`src/rtl/cntrl_pkg.sv`:
```
// Shared types and frame layout for the pulse-sequencer command dispatcher.
package cntrl_pkg;

   typedef enum logic [3:0] {
      COLLECT,
      CHECK,
      WAIT_IDLE,
      STROBE,
      B0,
      B1,
      B2,
      B3,
      SET
   } state_t;

   localparam int FRAME_BYTES = 5;

   // Header byte layout: {chan, setting}
   localparam int CHAN_MSB = 7;
   localparam int CHAN_LSB = 4;
   localparam int SET_MSB  = 3;
   localparam int SET_LSB  = 0;

endpackage

```
`src/rtl/cntrl_frame_buffer.sv`:
```
// Collects one 5-byte host frame; holds it until the dispatcher clears it.
module cntrl_frame_buffer
   import cntrl_pkg::*;
(
   input  logic        clk,
   input  logic        reset,
   input  logic        wr,
   input  logic        clear,
   input  logic [7:0]  data,
   output logic [7:0]  header,
   output logic [31:0] value,
   output logic        last,
   output logic        full,
   output logic        empty
);

   localparam int CW = $clog2(FRAME_BYTES + 1);

   logic [CW-1:0] count;
   logic [7:0]    bytes_q [FRAME_BYTES];

   always_ff @(posedge clk or posedge reset) begin
      if (reset) begin
         count <= '0;
      end else if (clear) begin
         count <= '0;
      end else if (wr && !full) begin
         count <= count + 1'b1;
      end
   end

   // NOTE: the byte store is deliberately not reset; count decides which bytes are meaningful.
   always_ff @(posedge clk) begin
      for (int i = 0; i < FRAME_BYTES; i++) begin
         if (wr && count == CW'(i)) bytes_q[i] <= data;
      end
   end

   assign header = bytes_q[0];
   assign value  = {bytes_q[1], bytes_q[2], bytes_q[3], bytes_q[4]};
   assign last   = (count == CW'(FRAME_BYTES - 1));
   assign full   = (count == CW'(FRAME_BYTES));
   assign empty  = (count == '0);

endmodule

```
`src/rtl/cntrl_pulse_dispatch.sv`:
```
// Host frame dispatcher: buffers a frame, waits for the target channel to idle,
// then issues the fixed 6-cycle mask/cmd_data load burst and tracks data_ack.
module cntrl_pulse_dispatch
   import cntrl_pkg::*;
#(
   parameter int N_CHANNELS = 4,
   parameter int WAIT_LIMIT = 255
) (
   input  logic                  clk,
   input  logic                  reset,
   input  logic [7:0]            in_data,
   input  logic                  in_valid,
   output logic                  in_ready,
   output logic [7:0]            cmd_data,
   output logic [N_CHANNELS-1:0] mask,
   input  logic [N_CHANNELS-1:0] data_ack,
   output logic                  busy,
   input  logic                  err_clear,
   output logic                  err_bad_chan,
   output logic                  err_no_ack,
   output logic                  err_timeout,
   output logic [15:0]           frame_count
);

   localparam int WW = $clog2(WAIT_LIMIT + 1);

   state_t                  state, next_state;
   logic [WW-1:0]           wait_cnt, wait_next;
   logic                    ack_ok, ack_ok_next;
   logic                    wr, clear, last, full, empty;
   logic [7:0]              header;
   logic [31:0]             value;
   logic [CHAN_MSB-CHAN_LSB:0] chan;
   logic [SET_MSB-SET_LSB:0]   setting;
   logic [N_CHANNELS-1:0]   sel;
   logic                    bad_chan, tgt_ack, in_burst;
   logic                    set_bad, set_timeout, set_no_ack, count_inc;
   logic                    busy_next;
   logic [7:0]              cmd_next;

   assign wr    = in_valid & in_ready;
   assign clear = (state != COLLECT) && (next_state == COLLECT);

   cntrl_frame_buffer u_buf (
      .clk    (clk),
      .reset  (reset),
      .wr     (wr),
      .clear  (clear),
      .data   (in_data),
      .header (header),
      .value  (value),
      .last   (last),
      .full   (full),
      .empty  (empty)
   );

   assign chan     = header[CHAN_MSB:CHAN_LSB];
   assign setting  = header[SET_MSB:SET_LSB];
   assign bad_chan = (int'(chan) >= N_CHANNELS);
   // An out-of-range channel shifts the strobe off the end, so sel is all zero.
   assign sel      = N_CHANNELS'(1) << chan;
   assign tgt_ack  = |(data_ack & sel);
   assign in_burst = state inside {B0, B1, B2, B3, SET};

   // NOTE: every always_comb output gets a default first so no path infers a latch.
   always_comb begin
      next_state  = state;
      wait_next   = wait_cnt;
      ack_ok_next = ack_ok;
      set_bad     = 1'b0;
      set_timeout = 1'b0;
      set_no_ack  = 1'b0;
      count_inc   = 1'b0;
      case (state)
         COLLECT: if (wr && last) next_state = CHECK;
         CHECK: begin
            if (bad_chan || !full) begin
               set_bad    = bad_chan;
               next_state = COLLECT;
            end else if (tgt_ack) begin
               wait_next  = '0;
               next_state = WAIT_IDLE;
            end else begin
               next_state = STROBE;
            end
         end
         WAIT_IDLE: begin
            if (!tgt_ack) begin
               next_state = STROBE;
            end else if (wait_cnt == WW'(WAIT_LIMIT - 1)) begin
               set_timeout = 1'b1;
               next_state  = COLLECT;
            end else begin
               wait_next = wait_cnt + 1'b1;
            end
         end
         STROBE: begin
            ack_ok_next = 1'b1;
            next_state  = B0;
         end
         B0:  next_state = B1;
         B1:  next_state = B2;
         B2:  next_state = B3;
         B3:  next_state = SET;
         SET: begin
            count_inc  = ack_ok & tgt_ack;
            next_state = COLLECT;
         end
         default: next_state = COLLECT;
      endcase

      if (in_burst && !tgt_ack) begin
         set_no_ack  = 1'b1;
         ack_ok_next = 1'b0;
      end

      case (next_state)
         B0:      cmd_next = value[31:24];
         B1:      cmd_next = value[23:16];
         B2:      cmd_next = value[15:8];
         B3:      cmd_next = value[7:0];
         SET:     cmd_next = {4'b0, setting};
         default: cmd_next = 8'h00;
      endcase

      busy_next = (next_state != COLLECT) || (state == COLLECT && (wr || !empty));
   end

   // NOTE: sequential state uses non-blocking assignments only, so every flop sees pre-edge values.
   always_ff @(posedge clk or posedge reset) begin
      if (reset) begin
         state        <= COLLECT;
         wait_cnt     <= '0;
         ack_ok       <= 1'b0;
         in_ready     <= 1'b1;
         cmd_data     <= 8'h00;
         mask         <= '0;
         busy         <= 1'b0;
         err_bad_chan <= 1'b0;
         err_no_ack   <= 1'b0;
         err_timeout  <= 1'b0;
         frame_count  <= 16'h0000;
      end else begin
         state        <= next_state;
         wait_cnt     <= wait_next;
         ack_ok       <= ack_ok_next;
         in_ready     <= (next_state == COLLECT);
         cmd_data     <= cmd_next;
         mask         <= (next_state == STROBE) ? sel : '0;
         busy         <= busy_next;
         // Sticky flags: a new event in the same cycle beats err_clear.
         err_bad_chan <= set_bad     | (err_bad_chan & ~err_clear);
         err_no_ack   <= set_no_ack  | (err_no_ack   & ~err_clear);
         err_timeout  <= set_timeout | (err_timeout  & ~err_clear);
         if (count_inc) frame_count <= frame_count + 16'd1;
      end
   end

endmodule

```
`config.mk`:
```
export PLATFORM = asap7
export DESIGN_NAME = cntrl_pulse_dispatch
export DESIGN_NICKNAME = d
export VERILOG_FILES = /design/src/rtl/cntrl_pkg.sv /design/src/rtl/cntrl_frame_buffer.sv /design/src/rtl/cntrl_pulse_dispatch.sv
export SDC_FILE = /design/constraint.sdc
export NUM_CORES = 1
export LEC_CHECK = 0
export BUFFER_PORTS_ARGS = -buffer_cell BUFx2_ASAP7_75t_R
export CAP_MARGIN = 15
export CORE_ASPECT_RATIO = 1.4
export CORE_MARGIN = 1
export CORE_UTILIZATION = 40
export CORNER = TC
export CTS_BUF_LIST = BUFx4_ASAP7_75t_R BUFx8_ASAP7_75t_R
export CTS_CLUSTER_DIAMETER = 50
export DETAILED_ROUTE_END_ITERATION = 8
export PLACE_DENSITY_LB_ADDON = 0.12
export SLEW_MARGIN = 20
export SYNTH_ARGS = -nofsm -noshare
export SYNTH_HDL_FRONTEND = slang
export SYNTH_SLANG_ARGS = --single-unit
export TNS_END_PERCENT = 100
```
`constraint.sdc`:
```
# times in ps, capacitances in fF
create_clock -name clk -period 520 [get_ports clk]
set_input_delay 52 -clock clk [delete_from_list [all_inputs] [get_ports clk]]
set_output_delay 52 -clock clk [all_outputs]
set_load 0.5 [all_outputs]
```
* Yosys cells after proc, flatten, opt, wreduce, memory -nomap -nowiden *
Memory sizes are Yosys's and may differ from the RTL's.
Index checks and enable logic that the tools add are counted.

operators by class
  add/sub/neg operators = 3
  order comparisons = 1
  equal/unequal tests = 24
  shift-type cells = 1
  mux-type cells = 46
  bitwise gates (word level) = 10
  reductions and logical operators = 30

operator list
  operator               count
  $mux 8                 8
  $pmux 8 s5             1
  $eq 4x3->1 const B     8
  $pmux 4 s8             1
  $reduce_or 8->1        4
  $mux 1                 24
  $mux 3                 6
  $add 16x1->16 const B  1
  $mux 4                 4
  $pmux 8 s2             1
  $eq 4x2->1 const B     3
  $logic_and 1x1->1      9
  $add 8x1->8 const B    1
  $eq 4x4->1 const B     2
  $eq 8x8->1 const B     1
  $logic_not 4->1        2
  $ne 2x2->1 const B     4
  $reduce_bool 4->1      2
  $eq 3x2->1 const B     2
  $eq 3x3->1 const B     2
  $reduce_bool 2->1      3
  $and 1x1->1            5
  $reduce_and 5->1       1
  $reduce_bool 5->1      1
  13 further kinds       19

word-level totals
  bits in registers = 49
  RAM bits = 40
  bits of input ports = 16
  output and inout bits = 33
  word-level logic and storage cells = 128
  memories kept = 1

memory list
  name           words  width  rd ports  clocked after Yosys merged registers in  write ports  line                      text
  u_buf.bytes_q  5      8      5         0                                        1            cntrl_frame_buffer.sv:20  logic [7:0] bytes_q [FRAME_BYTES];

* Depth between registers and ports, before layout *
An unclocked memory read counts as a cell.

  depth after elaboration = 10
  mapped depth = 8
  depth with buffers taken out = 6

* By module *
From an unflattened synthesis, not the netlist that was laid out.

unflattened totals
  cell total of the unflattened synthesis = 441
  area total of the unflattened synthesis = 61.367 sq um

by module, submodules not included
  module                instances  cells each  area each (sq um)  sequential area each (sq um)
  cntrl_pulse_dispatch  1          239         35.488             17.438
  cntrl_frame_buffer    1          202         25.880             12.801

* Worst setup path before layout *
No wires, ideal clock.

  path type = register to register
  from = register state[0]
  to = register frame_count[11]
  setup time = 24.2 ps
  arrival time = 292.8 ps
  data required time = 495.8 ps
  setup slack = 203.0 ps
  cell stages (with the launch flop) = 9
  buffers on the path = 2
  clock period less this slack = 317.0 ps
  cells stage by stage = DFFASRHQNx1 > BUFx6f > NAND2x2 > OR3x1 > OR2x6 > OR5x1 > BUFx6f > OR5x1 > XNOR2x1

between the ends
  word-level cells in the longest chain between the ends = 2

RTL lines
  element                   line                         text
  start: declaration        cntrl_pulse_dispatch.sv:27   state_t state, next_state;
  start signal: assignment  cntrl_pulse_dispatch.sv:144  state <= next_state;
  $eq 4x4->1                cntrl_pulse_dispatch.sv:74   case (state)
  $mux 1                    cntrl_pulse_dispatch.sv:74
  end signal: assignment    cntrl_pulse_dispatch.sv:155  if (count_inc) frame_count <= frame_count + 16'd1;
  end: declaration          cntrl_pulse_dispatch.sv:22   output logic [15:0] frame_count

No other way between the ends.
A chain may end at the register's enable or synchronous reset.

* Worst setup path in the final report *
  from = register state[0]
  to = register frame_count[15]

Same word-level chain as after synthesis.

==> flow_summary.json <==
{
  "postPlaceCellArea_sq_um": 66.2,
  "r2r_cells": 6,
  "max_freq_mhz": 2830,
  "core_sq_um": 143,
  "cts_tree": "built",
  "skew_ps": 4.64,
  "cts_inserted_buffers": 9,
  "peakVddDrop_mv": 3.07,
  "yosys.area.top_type": "DFFASRHQNx1",
  "design.die.area_sq_um": 200,
  "start_util": 0.409,
  "core.rowCount": 52,
  "path_max_fanout": 10,
  "rr_startpoint": "state[0]$_DFF_PP0_",
  "ys.flop_type": "DFFASRHQNx1",
  "tightest_slew_ps": 165,
  "area_delta_synth_final_pct": 16.2,
  "min_period_over_period": 0.678,
  "netlist_top_cells_area": "DFFASRHQNx1 (32%), DFFHQNx1 (20%), OA21x2 (5.4%)",
  "ctsResizeCount": 0,
  "synth.distinct_cells": 35,
  "drv_cap": 0,
  "crit_path_top_delay_cell": "DFFASRHQNx1",
  "grt_max_degree": 42,
  "rrSetupSlack_ps": 167,
  "stdcell_area_sq_um": 68.1,
  "fin_setup_tns_ps": 0,
  "root_buffer": "BUFx4",
  "drv_slew": 0,
  "nFillCells": 752,
  "ys_seq_elements": 89,
  "gp_congestion": 0.545,
  "status": "complete, no violations",
  "cp_slowest_stage_delay_ps": 95,
  "htreeDepth": 3,
  "vias": 3780,
  "grt_overflow_total": 0,
  "end_kind": "flop",
  "diodes": 0,
  "crit_chain": "NAND2x2 -> OR3x1 -> OR2x6 -> OR5x1 -> OR5x1 -> XNOR2x1",
  "hold_violations": 0,
  "numClockSinks": 89,
  "port_buffers": 48,
  "crit-reg2reg-capture": "frame_count[15]$_DFFE_PP0P_",
  "finalCriticalPeriod_ps": 353,
  "grt_pass1_wl_um": 1690,
  "synth_top_area_share": 0.317,
  "clk_latency_ps": 65,
  "crit_path_start_kind": "flop",
  "drt_wl_total_um": 1050,
  "syn_area_sq_um": 58.7,
  "hold_path_class": "primary input to async pin",
  "drt-initial-drc-count": 66,
  "wire_per_inst_um": 1.75,
  "path_class": "flop to flop",
  "ys_warn_count": 2,
  "via_per_inst": 6.31,
  "dieWidth_um": 12.2,
  "power_density_mw_per_mm2": 11600,
  "p_leak_nw": 49.6,
  "arrival_ps": 400,
  "die_h_um": 16.3,
  "drt-pass1-iter-count": 4,
  "drive_gt1_frac": 0.301,
  "yosysMostFrequentCell": "INVx1",
  "nets": 506,
  "synthArstFlopShare": 0.551,
  "synth_cells": 394,
  "first_global_vias": 3529,
  "syn_avg_cell_area_sq_um": 0.149,
  "seq_area_frac_synth": 0.516,
  "setup_viol": 0,
  "rsz0062_at_grt": "false",
  "critical_path_required_ps": 568,
  "drtAntennaViolNets": 0,
  "ys_top_cells_by_count": "INVx1 (54), DFFASRHQNx1 (49), DFFHQNx1 (40)",
  "drc": 0,
  "num_io_pins": 49,
  "grt_usage": 0.0665,
  "clockBufferDepth": 2,
  "cts.reportedPaths.clkPinSlew_ps": 27,
  "maxSlewHeadroom": 0.485,
  "dp_hpwl_um": 751,
  "cp_common_cell": "OR5x1"
}
-- through the flow --
step / setup slack [ps] / utilization / total power [mW] / hold slack [ps] / std cells
final: 167 / 0.475 / 0.788 / 3.55 / 599
after detailed placement: 167 / 0.462 / 0.669 / 52.9 / 581
after floorplan: 203 / - / 0.631 / 46.7 / 442
after global routing: 158 / 0.475 / 0.820 / 0.665 / 599
after global placement: 169 / 0.462 / 0.667 / 52.9 / 581
after CTS: 166 / 0.475 / 0.792 / 2.62 / 599
-- final cells by class --
| cell class | count | area, sq um | share of cell area |
|---|---|---|---|
| Clock buffer | 13 | 1.55 | 0.0227 |
| Multi-Input combinational cell | 235 | 24.7 | 0.363 |
| Clock inverter | 3 | 0.277 | 0.00407 |
| Inverter | 54 | 2.38 | 0.0349 |
| Timing Repair Buffer | 52 | 3.82 | 0.0561 |
| Tap cell | 104 | 3.03 | 0.0445 |
| Sequential cell | 89 | 30.2 | 0.444 |
| Tie cell | 49 | 2.14 | 0.0315 |
-- flip-flops by register name (all words and copies together), names as in the netlist --
signal,flops
ack_ok,1
busy,1
cmd_data,8
err_bad_chan,1
err_no_ack,1
err_timeout,1
frame_count,16
in_ready,1
mask,4
state,4
u_buf.bytes_q,40
u_buf.count,3
wait_cnt,8
-- cell usage in the layout (no fill, tap or decap), types with 10 or more instances in the layout --
cell,Yosys,layout
OA21x2,31,31
BUFx4,0,10
AO21x1,27,27
AND3x1,10,10
NAND2x1,32,32
DFFASRHQNx1,49,49
OR3x1,26,26
INVx1,54,53
XNOR2x2,12,12
DFFHQNx1,40,40
NOR2x1,22,22
BUFx2,12,50
TIEHIx1,1,49
-- power breakdown --
part | leakage [nW] | internal [mW] | switching, mW
Combinational | 30.4 | 0.160 | 0.142
Clock | 2.24 | 0.0569 | 0.0695
Sequential | 16.9 | 0.299 | 0.0602
-- cells by family after synthesis --
| kind of cell | share of synthesized area |
|---|---|
| buffers and inverters | 0.0626 |
| XOR/XNOR | 0.0502 |
| AO/OA/AOI/OAI | 0.178 |
| flip-flops | 0.516 |
| other | 0.000746 |
| AND/OR/NAND/NOR | 0.193 |
-- how the worst max path moves through the flow --
stage	from	endpoint	slack [ps]	cells after the start
floorplan	state[0]$_DFF_PP0_	frame_count[11]$_DFFE_PP0P_	203	8
global placement	state[0]$_DFF_PP0_	frame_count[11]$_DFFE_PP0P_	169	6
detailed placement	state[0]$_DFF_PP0_	frame_count[11]$_DFFE_PP0P_	167	6
CTS	state[0]$_DFF_PP0_	frame_count[15]$_DFFE_PP0P_	166	6
global route	state[0]$_DFF_PP0_	frame_count[15]$_DFFE_PP0P_	158	6
finish	state[0]$_DFF_PP0_	frame_count[15]$_DFFE_PP0P_	167	6
-- layer usage --
layer  vias to the layer above  routed length [um]  track usage
M1                        1460                   -            -
M2                        2132                 405        0.136
M3                         141                 542        0.141
M4                          47                  54       0.0186
M5                           0                  47       0.0281
M6                           0                   0            0
M7                           -                   0            0
-- worst max-delay path, delay by kind of cell, from the launching register on --
kind / cells / cell delay, ps
and+or+nand+nor: 5 / 224
xor gates and xnor gates: 1 / 14
DFF: 1 / 95
-- timing repair --
item                                   in CTS  in global routing
setup buffers                               0                  0
hold buffers                                2                  0
endpoints found under the hold margin       9                  0
setup endpoints to repair                   0                  0
Power figures use the tool's default switching activity.
